--- src/rtl/lbm_pkg.sv ---
// Shared types and constants for the LBM lattice renderer.
// Direction order matches the lattice word layout in the BRAM.
package lbm_pkg;

    localparam logic [1:0] LBM_SETUP     = 2'd0;
    localparam logic [1:0] LBM_COLLISION = 2'd1;
    localparam logic [1:0] LBM_STREAMING = 2'd2;
    localparam logic [1:0] LBM_WAITING   = 2'd3;

    localparam int DIR_C  = 0;
    localparam int DIR_N  = 1;
    localparam int DIR_NE = 2;
    localparam int DIR_E  = 3;
    localparam int DIR_SE = 4;
    localparam int DIR_S  = 5;
    localparam int DIR_SW = 6;
    localparam int DIR_W  = 7;
    localparam int DIR_NW = 8;

    typedef logic [8:0][7:0] lattice_word_t;

    typedef struct packed {
        logic [3:0] r;
        logic [3:0] g;
        logic [3:0] b;
    } rgb444_t;

    function automatic logic [3:0] sat15(input logic [7:0] v);
        return (v > 8'd15) ? 4'hF : v[3:0];
    endfunction

endpackage

--- src/rtl/lbm_moments.sv ---
// Registered moment stage: density and, with LBM_RENDER_SPEED_EN,
// the signed x/y momentum of one lattice cell.
module lbm_moments
    import lbm_pkg::*;
(
    input  logic                clk,
    input  logic                rst_n,
    input  lattice_word_t       data,
    output logic [11:0]         density
`ifdef LBM_RENDER_SPEED_EN
    ,
    output logic signed [10:0]  ux,
    output logic signed [10:0]  uy
`endif
);

    logic [11:0] sum;

    always_comb begin
        sum = '0;
        for (int i = 0; i < 9; i++) begin
            sum = sum + 12'(data[i]);
        end
    end

`ifdef LBM_RENDER_SPEED_EN
    logic [10:0] east, west, north, south;

    // 11-bit wrap gives the right two's complement: |diff| <= 765
    assign east  = 11'(data[DIR_NE]) + 11'(data[DIR_E])
                 + 11'(data[DIR_SE]);
    assign west  = 11'(data[DIR_NW]) + 11'(data[DIR_W])
                 + 11'(data[DIR_SW]);
    assign north = 11'(data[DIR_N]) + 11'(data[DIR_NE])
                 + 11'(data[DIR_NW]);
    assign south = 11'(data[DIR_S]) + 11'(data[DIR_SE])
                 + 11'(data[DIR_SW]);
`endif

    always_ff @(posedge clk or negedge rst_n) begin
        if (!rst_n) begin
            density <= '0;
`ifdef LBM_RENDER_SPEED_EN
            ux      <= '0;
            uy      <= '0;
`endif
        end else begin
            density <= sum;
`ifdef LBM_RENDER_SPEED_EN
            ux      <= signed'(east - west);
            uy      <= signed'(north - south);
`endif
        end
    end

endmodule

--- src/rtl/lbm_render.sv ---
// Lattice-to-frame-buffer renderer; scans the LBM BRAM while the engine waits.
// Optional speed view is built when LBM_RENDER_SPEED_EN is defined.
module lbm_render
    import lbm_pkg::*;
#(
    parameter int HPIXELS   = 320,
    parameter int VPIXELS   = 180,
    parameter int BRAM_SIZE = $clog2(HPIXELS * VPIXELS)
) (
    input  logic                 clk_in,
    input  logic                 rst_n_in,
    input  logic                 frame_req_in,
    input  logic [1:0]           lbm_state_in,
    input  logic                 mode_in,
    input  lattice_word_t        bram_data_in,
    output logic                 rd_own_out,
    output logic [BRAM_SIZE-1:0] addr_out,
    output logic [BRAM_SIZE-1:0] pixel_addr_out,
    output logic [11:0]          pixel_data_out,
    output logic                 pixel_valid_out,
    output logic                 done_out,
    output logic                 abort_out
);

    localparam logic [BRAM_SIZE-1:0] LAST_ADDR =
        BRAM_SIZE'(HPIXELS * VPIXELS - 1);

    localparam logic [1:0] S_IDLE  = 2'd0;
    localparam logic [1:0] S_ARM   = 2'd1;
    localparam logic [1:0] S_SCAN  = 2'd2;
    localparam logic [1:0] S_DRAIN = 2'd3;

    logic [1:0]           state;
    logic                 req;
    logic                 v1, v2, v3;
    logic [BRAM_SIZE-1:0] a1, a2, a3;
    logic [11:0]          density;
    logic                 waiting;
    logic                 pending;
    logic [3:0]           grey;
    rgb444_t              colour;

    assign waiting = (lbm_state_in == LBM_WAITING);
    assign pending = req | frame_req_in;

`ifdef LBM_RENDER_SPEED_EN
    logic signed [10:0] ux, uy;
    logic [10:0]        ax, ay, speed;
    logic [3:0]         red;
    logic               mode;

    lbm_moments u_moments (
        .clk     (clk_in),
        .rst_n   (rst_n_in),
        .data    (bram_data_in),
        .density (density),
        .ux      (ux),
        .uy      (uy)
    );

    always_comb begin
        ax    = ux[10] ? 11'(-ux) : 11'(ux);
        ay    = uy[10] ? 11'(-uy) : 11'(uy);
        speed = ax + ay;
        red   = sat15(speed[10:3]);
    end
`else
    logic unused_mode;

    assign unused_mode = mode_in;

    lbm_moments u_moments (
        .clk     (clk_in),
        .rst_n   (rst_n_in),
        .data    (bram_data_in),
        .density (density)
    );
`endif

    always_comb begin
        grey   = sat15({1'b0, density[11:5]});
        colour = '{r: grey, g: grey, b: grey};
`ifdef LBM_RENDER_SPEED_EN
        if (mode) colour = '{r: red, g: 4'h0, b: 4'hF - red};
`endif
    end

    always_ff @(posedge clk_in or negedge rst_n_in) begin
        if (!rst_n_in) begin
            state           <= S_IDLE;
            req             <= 1'b0;
            rd_own_out      <= 1'b0;
            addr_out        <= '0;
            v1              <= 1'b0;
            v2              <= 1'b0;
            v3              <= 1'b0;
            a1              <= '0;
            a2              <= '0;
            a3              <= '0;
            pixel_addr_out  <= '0;
            pixel_data_out  <= '0;
            pixel_valid_out <= 1'b0;
            done_out        <= 1'b0;
            abort_out       <= 1'b0;
`ifdef LBM_RENDER_SPEED_EN
            mode            <= 1'b0;
`endif
        end else begin
            done_out        <= 1'b0;
            abort_out       <= 1'b0;
            if (frame_req_in) req <= 1'b1;
            // address and valid ride alongside the BRAM/moment latency
            v1              <= (state == S_SCAN) && waiting;
            a1              <= addr_out;
            v2              <= v1;
            a2              <= a1;
            v3              <= v2;
            a3              <= a2;
            pixel_valid_out <= v3;
            pixel_addr_out  <= a3;
            pixel_data_out  <= colour;
            unique case (state)
                S_IDLE: begin
                    if (pending) state <= S_ARM;
                end
                S_ARM: begin
                    if (waiting) begin
                        state      <= S_SCAN;
                        addr_out   <= '0;
                        rd_own_out <= 1'b1;
                        req        <= frame_req_in;
`ifdef LBM_RENDER_SPEED_EN
                        mode       <= mode_in;
`endif
                    end
                end
                S_SCAN: begin
                    if (!waiting) begin
                        state           <= S_ARM;
                        rd_own_out      <= 1'b0;
                        abort_out       <= 1'b1;
                        req             <= 1'b1;
                        v2              <= 1'b0;
                        v3              <= 1'b0;
                        pixel_valid_out <= 1'b0;
                    end else if (addr_out == LAST_ADDR) begin
                        state      <= S_DRAIN;
                        rd_own_out <= 1'b0;
                    end else begin
                        addr_out <= addr_out + BRAM_SIZE'(1);
                    end
                end
                S_DRAIN: begin
                    if (!(v1 | v2 | v3)) begin
                        done_out <= 1'b1;
                        state    <= S_IDLE;
                    end
                end
            endcase
        end
    end

endmodule

--- config.mk ---
export PLATFORM = ihp-sg13g2
export DESIGN_NAME = lbm_render
export DESIGN_NICKNAME = d
export VERILOG_FILES = /design/src/rtl/lbm_pkg.sv /design/src/rtl/lbm_moments.sv /design/src/rtl/lbm_render.sv
export SDC_FILE = /design/constraint.sdc
export NUM_CORES = 1
export LEC_CHECK = 0
export ABC_AREA = 0
export BUFFER_PORTS_ARGS = -buffer_cell sg13g2_buf_2
export CAP_MARGIN = 10
export CORE_MARGIN = 20
export CORE_UTILIZATION = 40
export DETAILED_ROUTE_END_ITERATION = 10
export GPL_ROUTABILITY_DRIVEN = 0
export PLACE_DENSITY = 0.66
export SYNTH_ARGS = -nofsm -noshare
export SYNTH_HDL_FRONTEND = slang
export SYNTH_SLANG_ARGS = --single-unit
export TNS_END_PERCENT = 20
--- constraint.sdc ---
create_clock -name clk_in -period 4 [get_ports clk_in]
set_input_delay 1 -clock clk_in [delete_from_list [all_inputs] [get_ports clk_in]]
set_output_delay 1 -clock clk_in [all_outputs]
set_load 0.01 [all_outputs]
==> reports/metrics.cfg, run 1 <==
[logic_synthesis]
yosys.cell_types.count = 33
synth_area_um2 = 11500
synth.yosys.seq_area_share = 0.431
syn_avg_cell_area_um2 = 15.6
synthesis.nets = 813
synth_seq_cells = 101
ys_warn_count = 1
syn_inst = 735

[final_layout]
final_nets = 958
syn_to_final_growth_pct = 16.7
mostFrequentLayoutCell = buf_2
drive_gt1_frac = 0.169
diodes = 0
final_area_um2 = 13400
mostFrequentLayoutCells = 126 x buf_2, 101 x dfrbpq_1, 72 x xnor2_1
stdcell_count = 889

[critical_path]
rr_worst_depth = 14
critPathArrivalTime_ns = 3.83
worstPathMaxFanout = 5
r2r_setup_slack_ns = 1.86
reg2reg_to = addr_out[14]
worstPathRequired_ns = 4.16
r2r-start = state[1]
startpoint_type = input port
endpoint_kind = flip-flop
critical_path_class = input port to flip-flop

[cts]
numCtsBuffers = 17
clk_latency_ns = 0.29
h-tree-depth = 4
clock-sinks = 101
cts_setup_buffers = 0
cts-hold-fix-buffers = 0
cts_resized = 0
cts_tree = done
cts.reportedPaths.clkPinSlew_ns = 0.03
ctsLongestPathBuffers = 2
root_buffer = buf_8

[run_status]
status = finished, violations left
violations = max-fanout violations

[detailed_routing]
routedWlPerCell_um = 21.2
ant_nets = 0
drc_errors = 0
drt_iter0_drc = 164
route.metal4.wl_um = 123
vias_per_cell = 5.83
vias = 5179
drt-metal2-wl_mm = 10.9
wirelength_mm = 18.9
drt_first_pass_iters = 4
wl_metal3_mm = 7.84

[sta]
fin_ws_ns = 0.325
timing.final.crit_period_ns = 3.67
skew_ns = 0.00237
drv_fanout = 1
hold_viol = 0
tightest_slew_ns = 0.366
hold_ws_ns = 0.190
setup_tns_ns = 0
relSlewSlack = 0.854
min_period_over_period = 0.919
fmax_mhz = 272
rsz0062_at_grt = false
maxSlewViolCount = 0
setup_viol = 0

[die]
die_y_um = 209
core.rowCount = 44
coreArea_um2 = 28100
n_tap_cell = 0
start_util = 0.409
die_w_um = 209
io_pins = 126
fp.dieArea_um2 = 43900

[min_path]
min_to = pixel_addr_out[1]
whs_path_depth = 0
hp-start = a3[1]
hold_class = flip-flop to flip-flop

[pwr]
ir_worst_vdd_uv = 1980
powerDensity_nw_per_um2 = 266
power.leakage_nw = 992

[grt]
grt_overflow_total = 0
antenna_found_initial = 0
grt_first_pass_wirelength_mm = 30.9
grt_max_degree = 17
grt_pass1_vias = 5190
grt_usage = 0.0581

[place]
dpl.hpwl_mm = 15.5
dpl.cell_count = 860
place_ws_ns = 0.0201
post_dp_cell_area_um2 = 12600
portBuffers = 124

[run]
cap_viol_max_count = 0

==> power breakdown <==
group / internal, mW / switching, mW
Sequential: 1.54 / 0.0350
Clock: 0.606 / 0.282
Combinational: 0.497 / 0.597
==> worst max-delay path, stage by stage <==
cell	delay, ns
buf_2	0.08
xnor2_1	0.14
xor2_1	0.21
xnor2_1	0.18
xnor2_1	0.14
buf_1	0.16
mux2_1	0.24
nor4_1	0.21
and2_1	0.15
a21o_1	0.14
and2_1	0.13
a22oi_1	0.07
a221oi_1	0.20
nand2_1	0.11
a221oi_1	0.30
nor4_1	0.11
or3_1	0.17
nor4_2	0.11
==> final cells by class <==
| type | instances | area, um^2 |
|---|---|---|
| fillers | 1648 | 14700 |
| clock buffers | 17 | 749 |
| repair buffers | 158 | 1380 |
| flip-flops and latches | 101 | 4950 |
| inverters | 20 | 109 |
| clock inverters | 11 | 59.9 |
| multi-input cells | 582 | 6160 |
==> sequential cells by signal (all words and copies together), names as in the netlist, 2 cells and up <==
signal             flops
a1                    16
a2                    16
a3                    16
addr_out              16
pixel_addr_out        16
u_moments.density      7
pixel_data_out         4
state                  2
==> per-stage QoR <==
step                power (mW)   util
floorplan                 2.42      -
global route              3.76  0.477
global placement          2.66  0.448
detailed placement        2.68  0.448
finish                    3.56  0.477
CTS                       3.58  0.477
==> worst max path at each step <==
stage                                from               endpoint  slack, ns  depth (start not counted)
after detailed placement  bram_data_in[9]  u_moments.density[10]       0.02                         18
final                     bram_data_in[9]  u_moments.density[10]       0.33                         18
after floorplan           bram_data_in[8]  u_moments.density[10]       0.41                         19
after CTS                 bram_data_in[9]  u_moments.density[10]       0.31                         18
after global placement    bram_data_in[1]  u_moments.density[10]       0.08                         18
after global routing      bram_data_in[9]  u_moments.density[10]       0.01                         19
==> cell families (layout without fill, tap and decap cells) <==
logic type      count (synthesis)  after routing  share of synthesized area
buf+inv                        52            206                     0.0327
compound gates                138            138                      0.127
xor+xnor                      104            104                      0.131
simple gates                  331            331                      0.264
mux                             9              9                     0.0142
flops                         101            101                      0.431
==> synthesized netlist by cell type <==
master    instances  area share
nor2_1           67       0.042
nor4_1           18       0.017
or3_1            16       0.018
or4_1             5      0.0063
nor2b_1           8      0.0063
nor3_1           28       0.022
xnor2_1          72       0.091
a21oi_1          39       0.031
and4_1            5      0.0063
nand3b_1          3      0.0033
buf_2             2      0.0016
and3_1           15       0.017
a21o_2            1      0.0013
nand2b_1         18       0.014
nand2_1          60       0.038
nor4_2            2      0.0038
a22oi_1          12       0.011
buf_1            27       0.017
nand3_1          30       0.024
nand4_1          13       0.012
inv_1            20      0.0095
dfrbpq_1        101        0.43
buf_8             1      0.0021
o21ai_1          46       0.036
a221oi_1         15       0.019
a21o_1           22       0.024
a21oi_2           3      0.0038
buf_4             2      0.0025
or2_1            14       0.011
nand2_2           1     0.00095
and2_1           28       0.022
xor2_1           32       0.040
mux2_1            9       0.014
==> per-layer routing <==
metal / GRT usage / vias up / share of wire
Metal3: 0.0871 / 32 / 0.42
Metal2: 0.153 / 2204 / 0.58
Metal1: - / 2943 / -
Metal4: 0 / 0 / 0.0065
Metal5: 0 / - / 0
Power figures use the tool's default switching activity.
==> run 2, diff against run 1 <==
--- a/config.mk
+++ b/config.mk
@@ -12,8 +12,9 @@
 export CORE_UTILIZATION = 40
 export DETAILED_ROUTE_END_ITERATION = 10
 export GPL_ROUTABILITY_DRIVEN = 0
-export PLACE_DENSITY = 0.66
+export PLACE_DENSITY = 0.67
 export SYNTH_ARGS = -nofsm -noshare
 export SYNTH_HDL_FRONTEND = slang
+export SYNTH_HIERARCHICAL = 1
 export SYNTH_SLANG_ARGS = --single-unit
 export TNS_END_PERCENT = 20
==> run 2 against run 1 <==
Utilization increased by 1.2 points. Cell count down 16%. Non-clock buffer count decreased by 12. Clock power up 0.4%. Cell area shrank 11%. Critical path type unchanged. Largest cell class is now sequential cells. Total power down 4.5%. Area after synthesis decreased by 13%. The run still ends with max-fanout violations unresolved. Hold slack worse by 0.00069 ns. Die area decreased by 10%.
==> reports/metrics.cfg, run 2 <==
[pwr]
netSwitchingFraction = 0.248  ; was 0.257
finalPower_mw = 3.40  ; was 3.56 mW
p_switching_mw = 0.842  ; was 0.914 mW
pwr-share-seq = 0.452  ; was 0.443
power.leakage_nw = 860  ; was 992 nW
cellInternalPower_mw = 2.56  ; was 2.65 mW
p_comb_frac = 0.285  ; was 0.307
ir_worst_vdd_uv = 3210  ; was 1980 uV
p_clk_frac = 0.262  ; was 0.250
powerDensity_nw_per_um2 = 284  ; was 266 nW/um^2

[die]
core.rowCount = 41  ; was 44
start_util = 0.409  ; about the same
io_pins = 126  ; unchanged
die_y_um = 198  ; was 209 um
die_w_um = 198  ; was 209 um
coreArea_um2 = 24500  ; was 28100 um^2
n_tap_cell = 0  ; unchanged
fp.dieArea_um2 = 39300  ; was 43900 um^2

[cts]
clk_latency_ns = 0.29  ; about the same
root_buffer = buf_8  ; unchanged
ctsLongestPathBuffers = 2  ; unchanged
h-tree-depth = 4  ; unchanged
cts_tree = done  ; unchanged
clock-sinks = 101  ; unchanged
cts.reportedPaths.clkPinSlew_ns = 0.03  ; about the same
cts_resized = 0  ; unchanged
numCtsBuffers = 17  ; unchanged
cts-hold-fix-buffers = 0  ; unchanged
cts_setup_buffers = 0  ; unchanged

[final_layout]
final_area_um2 = 12000  ; was 13400 um^2
multi_input_area_um2 = 4820  ; was 6160 um^2
mostFrequentLayoutCell = buf_2  ; unchanged
fillers = 1383  ; was 1648
diodes = 0  ; unchanged
regArea_um2 = 4950  ; unchanged
mostFrequentLayoutCells = 124 x buf_2, 101 x dfrbpq_1, 95 x xnor2_1  ; was 126 x buf_2, 101 x dfrbpq_1, 72 x xnor2_1
final_nets = 818  ; was 958
drive_gt1_frac = 0.208  ; was 0.169
syn_to_final_growth_pct = 19.5  ; was 16.7%

[place]
place_ws_ns = 0.298  ; was 0.0201 ns
portBuffers = 124  ; unchanged
post_dp_cell_area_um2 = 11100  ; was 12600 um^2
dpl.hpwl_mm = 13.7  ; was 15.5 mm

[grt]
grt_max_degree = 17  ; unchanged
grt_overflow_total = 0  ; unchanged
grt_pass1_vias = 4276  ; was 5190
grt_first_pass_wirelength_mm = 27.1  ; was 30.9 mm
grt_usage = 0.0587  ; was 0.0581
antenna_found_initial = 0  ; unchanged

[detailed_routing]
wirelength_mm = 16.7  ; was 18.9 mm
drt_iter0_drc = 207  ; was 164
drt_first_pass_iters = 4  ; unchanged
vias_per_cell = 5.68  ; was 5.83
vias = 4255  ; was 5179
ant_nets = 0  ; unchanged
drc_errors = 0  ; unchanged
routedWlPerCell_um = 22.2  ; was 21.2 um

[critical_path]
endpoint_kind = flip-flop  ; unchanged
critPathArrivalTime_ns = 3.56  ; was 3.83 ns
startpoint_type = input port  ; unchanged
worstPathRequired_ns = 4.15  ; was 4.16 ns
cpMostUsedCell = o21ai_1  ; was xnor2_1
critical_path_class = input port to flip-flop  ; unchanged
worstPathMaxFanout = 6  ; was 5
critPathSlowestCell = nand4_1  ; was a221oi_1
crit_chain = buf_2 > o21ai_1 > a22oi_1 > o21ai_1 > nand4_1 > and4_1 > nor4_2 > mux2_1 > a221oi_1 > o21ai_1 > o21ai_1 > and3_2 > a221oi_1 > or2_2 > a221oi_1  ; was buf_2 > xnor2_1 > xor2_1 > xnor2_1 > xnor2_1 > buf_1 > mux2_1 > nor4_1 > and2_1 > a21o_1 > and2_1 > a22oi_1 > a221oi_1 > nand2_1 > a221oi_1 > nor4_1 > or3_1 > nor4_2
critical-path-max-stage-delay_ns = 0.30  ; about the same

[sta]
skew_ns = 0.00471  ; was 0.00237 ns
setup_viol = 0  ; unchanged
hold_viol = 0  ; unchanged
min_period_over_period = 0.851  ; was 0.919
fin_ws_ns = 0.597  ; was 0.325 ns
tightest_slew_ns = 0.355  ; was 0.366 ns
rsz0062_at_grt = false  ; unchanged
timing.final.crit_period_ns = 3.40  ; was 3.67 ns
maxSlewViolCount = 0  ; unchanged
setup_tns_ns = 0  ; unchanged
drv_fanout = 1  ; unchanged
fmax_mhz = 294  ; was 272 MHz
relSlewSlack = 0.859  ; was 0.854

[logic_synthesis]
ys_warn_count = 4  ; was 1
synthesis.nets = 669  ; was 813
syn_avg_cell_area_um2 = 16.9  ; was 15.6 um^2
synth_area_um2 = 10000  ; was 11500 um^2
syn_inst = 591  ; was 735

[run_status]
violations = max-fanout violations  ; unchanged
status = finished, violations left  ; unchanged

[min_path]
hold_class = flip-flop to flip-flop  ; unchanged

[run]
cap_viol_max_count = 0  ; unchanged

## run 2: cell type report
type                            instances  share of cell area
Sequential cell                       101               0.414
Multi-Input combinational cell        457               0.403
Timing Repair Buffer                  146               0.107
Clock inverter                         11             0.00501
Inverter                               17             0.00774
Clock buffer                           17              0.0627
## run 2: layer usage
layer	wire (um)	part of all wire	track usage
Metal5	0	0	0
Metal4	372	0.022	0
Metal3	6460	0.39	0.0820
Metal2	9830	0.59	0.162
## run 2: worst paths after layout
| kind | to | startpoint | slack (ns) | cells after the start |
|---|---|---|---|---|
| worst max-delay path | u_moments/density[10] | bram_data_in[59] | 0.60 | 15 |
| worst min-delay path | a2[0] | a1[0] | 0.19 | 0 |
| worst max register to register | addr_out[14] | addr_out[0] | 2.53 | 6 |
| worst min register to register | a2[0] | a1[0] | 0.19 | 0 |
| max in group asynchronous | v3 | rst_n_in | 2.11 | 5 |
| min in group asynchronous | pixel_addr_out[12] | rst_n_in | 0.93 | 1 |
## run 2: power groups by stage
stage | clock network (mW) | logic, mW | registers, mW
after floorplan | 0 | 0.780 | 1.55
after global placement | 0 | 0.928 | 1.55
after detailed placement | 0 | 0.975 | 1.55
after CTS | 0.913 | 0.976 | 1.54
after global routing | 0.950 | 1.08 | 1.54
final | 0.893 | 0.970 | 1.54
## run 2: through the flow
step	instances	utilization	hold WS, ns
finish	749	0.489	0.190
global route	749	0.489	0.190
global placement	721	0.455	0.184
CTS	749	0.489	0.174
floorplan	591	-	0.184
detailed placement	721	0.455	0.184
## run 2: worst max-delay path, delay by kind of cell
family,cells,cell delay [ns]
AND/OR/NAND/NOR,5,1.07
buffers and inverters,1,0.08
AO/OA/AOI/OAI,8,1.19
multiplexers,1,0.21
==> run 3, diff against run 2 <==
--- a/config.mk
+++ b/config.mk
@@ -12,6 +12,7 @@
 export CORE_UTILIZATION = 40
 export DETAILED_ROUTE_END_ITERATION = 10
 export GPL_ROUTABILITY_DRIVEN = 0
+export GPL_TIMING_DRIVEN = 0
 export PLACE_DENSITY = 0.67
 export SYNTH_ARGS = -nofsm -noshare
 export SYNTH_HDL_FRONTEND = slang
==> constraint.sdc (replaced) <==
create_clock -name clk_in -period 4.4 [get_ports clk_in]
set_input_delay 1.1 -clock clk_in [delete_from_list [all_inputs] [get_ports clk_in]]
set_output_delay 1.1 -clock clk_in [all_outputs]
set_load 0.01 [all_outputs]
==> run 3 against run 2 <==
Total power shrank 7.6%. The run still ends with max-fanout violations unresolved. Global-route usage grew 0.17 points. Register-to-register slack gained 0.39 ns. Largest cell class unchanged. Critical path depth grew 3.
==> reports/metrics.cfg, run 3 (synthesis gave the netlist of run 2 again) <==
[final_layout]
drive_gt1_frac = 0.212  ; was 0.208
syn_to_final_growth_pct = 20.9  ; was 19.5%
final_nets = 834  ; was 818
mostFrequentLayoutCells = 127 x buf_2, 101 x dfrbpq_1, 95 x xnor2_1  ; was 124 x buf_2, 101 x dfrbpq_1, 95 x xnor2_1
diodes = 0  ; unchanged
mostFrequentLayoutCell = buf_2  ; unchanged
stdcell_count = 765  ; was 749
fillers = 1383  ; unchanged

[critical_path]
critPathArrivalTime_ns = 3.74  ; was 3.56 ns
r2r-start = addr_out[0]  ; unchanged
critPathSlowestCell = nor4_2  ; was nand4_1
critical-path-max-stage-delay_ns = 0.22  ; was 0.30 ns
cpMostUsedCell = o21ai_1  ; unchanged
critical-path-top-delay-family = compound AO/OA/AOI/OAI gates  ; unchanged
reg2reg_to = addr_out[14]  ; unchanged
worstPathMaxFanout = 8  ; was 6
worstPathRequired_ns = 4.55  ; was 4.15 ns
path_buf_inv = 4  ; was 1
rr_worst_depth = 6  ; unchanged
startpoint_type = input port  ; unchanged
critical_path_class = input port to flip-flop  ; unchanged
endpoint_kind = flip-flop  ; unchanged
crit_chain = buf_2 > o21ai_1 > a22oi_1 > o21ai_1 > nand4_1 > buf_2 > and4_1 > nor4_2 > mux2_1 > a221oi_1 > o21ai_1 > buf_4 > buf_1 > o21ai_1 > and3_2 > a221oi_1 > or2_2 > a221oi_1  ; was buf_2 > o21ai_1 > a22oi_1 > o21ai_1 > nand4_1 > and4_1 > nor4_2 > mux2_1 > a221oi_1 > o21ai_1 > o21ai_1 > and3_2 > a221oi_1 > or2_2 > a221oi_1
r2r_setup_slack_ns = 2.92  ; was 2.53 ns

[pwr]
power.leakage_nw = 851  ; was 860 nW
finalPower_mw = 3.14  ; was 3.40 mW
cellInternalPower_mw = 2.36  ; was 2.56 mW
pwr-share-seq = 0.445  ; was 0.452
p_switching_mw = 0.782  ; was 0.842 mW
powerDensity_nw_per_um2 = 260  ; was 284 nW/um^2
p_clk_frac = 0.259  ; was 0.262
ir_worst_vdd_uv = 2410  ; was 3210 uV
netSwitchingFraction = 0.249  ; was 0.248
p_comb_frac = 0.296  ; was 0.285

[place]
dpl.hpwl_mm = 14.1  ; was 13.7 mm
dpl.cell_count = 737  ; was 721
portBuffers = 124  ; unchanged

[grt]
grt_pass1_vias = 4371  ; was 4276
antenna_found_initial = 0  ; unchanged
grt_first_pass_wirelength_mm = 27.9  ; was 27.1 mm
grt_overflow_total = 0  ; unchanged
grt_max_degree = 17  ; unchanged
grt_usage = 0.0604  ; was 0.0587

[cts]
h-tree-depth = 4  ; unchanged
root_buffer = buf_8  ; unchanged
cts_setup_buffers = 0  ; unchanged
cts_resized = 0  ; unchanged
cts.reportedPaths.clkPinSlew_ns = 0.03  ; about the same
ctsLongestPathBuffers = 2  ; unchanged
clock-sinks = 101  ; unchanged
cts-hold-fix-buffers = 0  ; unchanged
clk_latency_ns = 0.29  ; about the same
numCtsBuffers = 17  ; unchanged
cts_tree = done  ; unchanged

[sta]
drv_fanout = 1  ; unchanged
hold_viol = 0  ; unchanged
min_period_over_period = 0.815
maxSlewViolCount = 0  ; unchanged
setup_tns_ns = 0  ; unchanged
fmax_mhz = 279
timing.final.crit_period_ns = 3.59
skew_ns = 0.00373  ; was 0.00471 ns
rsz0062_at_grt = false  ; unchanged
setup_viol = 0  ; unchanged
tightest_slew_ns = 0.504  ; was 0.355 ns
relSlewSlack = 0.799  ; was 0.859

[detailed_routing]
drc_errors = 0  ; unchanged
routedWlPerCell_um = 22.6  ; was 22.2 um
wl_metal3_mm = 6.58  ; was 6.46 mm
drt_iter0_drc = 211  ; was 207
ant_nets = 0  ; unchanged
route.metal4.wl_um = 517  ; was 372 um
vias_per_cell = 5.71  ; was 5.68
vias = 4370  ; was 4255
drt-metal2-wl_mm = 10.2  ; was 9.83 mm
wirelength_mm = 17.3  ; was 16.7 mm
drt_first_pass_iters = 5  ; was 4
topRoutingLayerUsed = Metal4  ; unchanged

[die]
start_util = 0.409  ; unchanged
fp.dieArea_um2 = 39300  ; unchanged
io_pins = 126  ; unchanged
die_y_um = 198  ; unchanged
core.rowCount = 41  ; unchanged
die_w_um = 198  ; unchanged
coreArea_um2 = 24500  ; unchanged
n_tap_cell = 0  ; unchanged

[min_path]
hold_class = flip-flop to flip-flop  ; unchanged
hp-start = a3[0]  ; was a1[0]
whs_path_depth = 0  ; unchanged
min_to = pixel_addr_out[0]  ; was a2[0]

[run_status]
violations = max-fanout violations  ; unchanged
status = finished, violations left  ; unchanged

[run]
cap_viol_max_count = 0  ; unchanged

==> run 3: metrics by stage <==
stage          utilization  setup WS, ns  hold slack (ns)  area [um^2]
6_report             0.494         0.814            0.191        12100
5_1_grt              0.494         0.616            0.187        12100
4_1_cts              0.494         0.853            0.185        12100
3_5_place_dp         0.461         0.554            0.184        11300
3_3_place_gp         0.455         0.822            0.184        11100
2_1_floorplan            -          1.10            0.184        10000
==> run 3: cell type report <==
type                            instances  area [um^2]  share of cell area
Clock buffer                           17          749              0.0619
Inverter                               17         92.5             0.00765
Clock inverter                         11         59.9             0.00495
Sequential cell                       101         4950               0.409
Buffer                                 16          143              0.0118
Multi-Input combinational cell        457         4820               0.399
Timing Repair Buffer                  146         1280               0.106
==> run 3: metal layers <==
metal,vias to the layer above,global-route usage
Metal2,1854,0.169
Metal1,2411,-
Metal3,105,0.0815
Metal5,-,0
Metal4,0,0.00194
==> run 3: power groups by stage <==
stage / clock network (mW) / logic [mW] / registers, mW
6_report: 0.813 / 0.931 / 1.40
5_1_grt: 0.861 / 1.04 / 1.40
4_1_cts: 0.831 / 0.932 / 1.40
3_5_place_dp: 0 / 0.930 / 1.41
3_3_place_gp: 0 / 0.877 / 1.41
2_1_floorplan: 0 / 0.709 / 1.41
==> run 3: worst max-delay path by stage <==
stage                            end  slack [ns]  depth (start not counted)              from
2_1_floorplan  u_moments/density[10]        1.10                         16  bram_data_in[35]
3_3_place_gp   u_moments/density[10]        0.82                         17  bram_data_in[11]
3_5_place_dp   u_moments/density[10]        0.55                         18  bram_data_in[59]
4_1_cts        u_moments/density[10]        0.85                         18  bram_data_in[59]
5_1_grt        u_moments/density[10]        0.62                         18  bram_data_in[59]
6_report       u_moments/density[10]        0.81                         18  bram_data_in[59]
==> run 3: worst register-to-register path: cells and delay by family, from the launching register on <==
kind | cells | stage delay, ns
xor gates and xnor gates | 1 | 0.14
and+or+nand+nor | 4 | 0.77
DFF | 1 | 0.25
buffers and inverters | 1 | 0.20
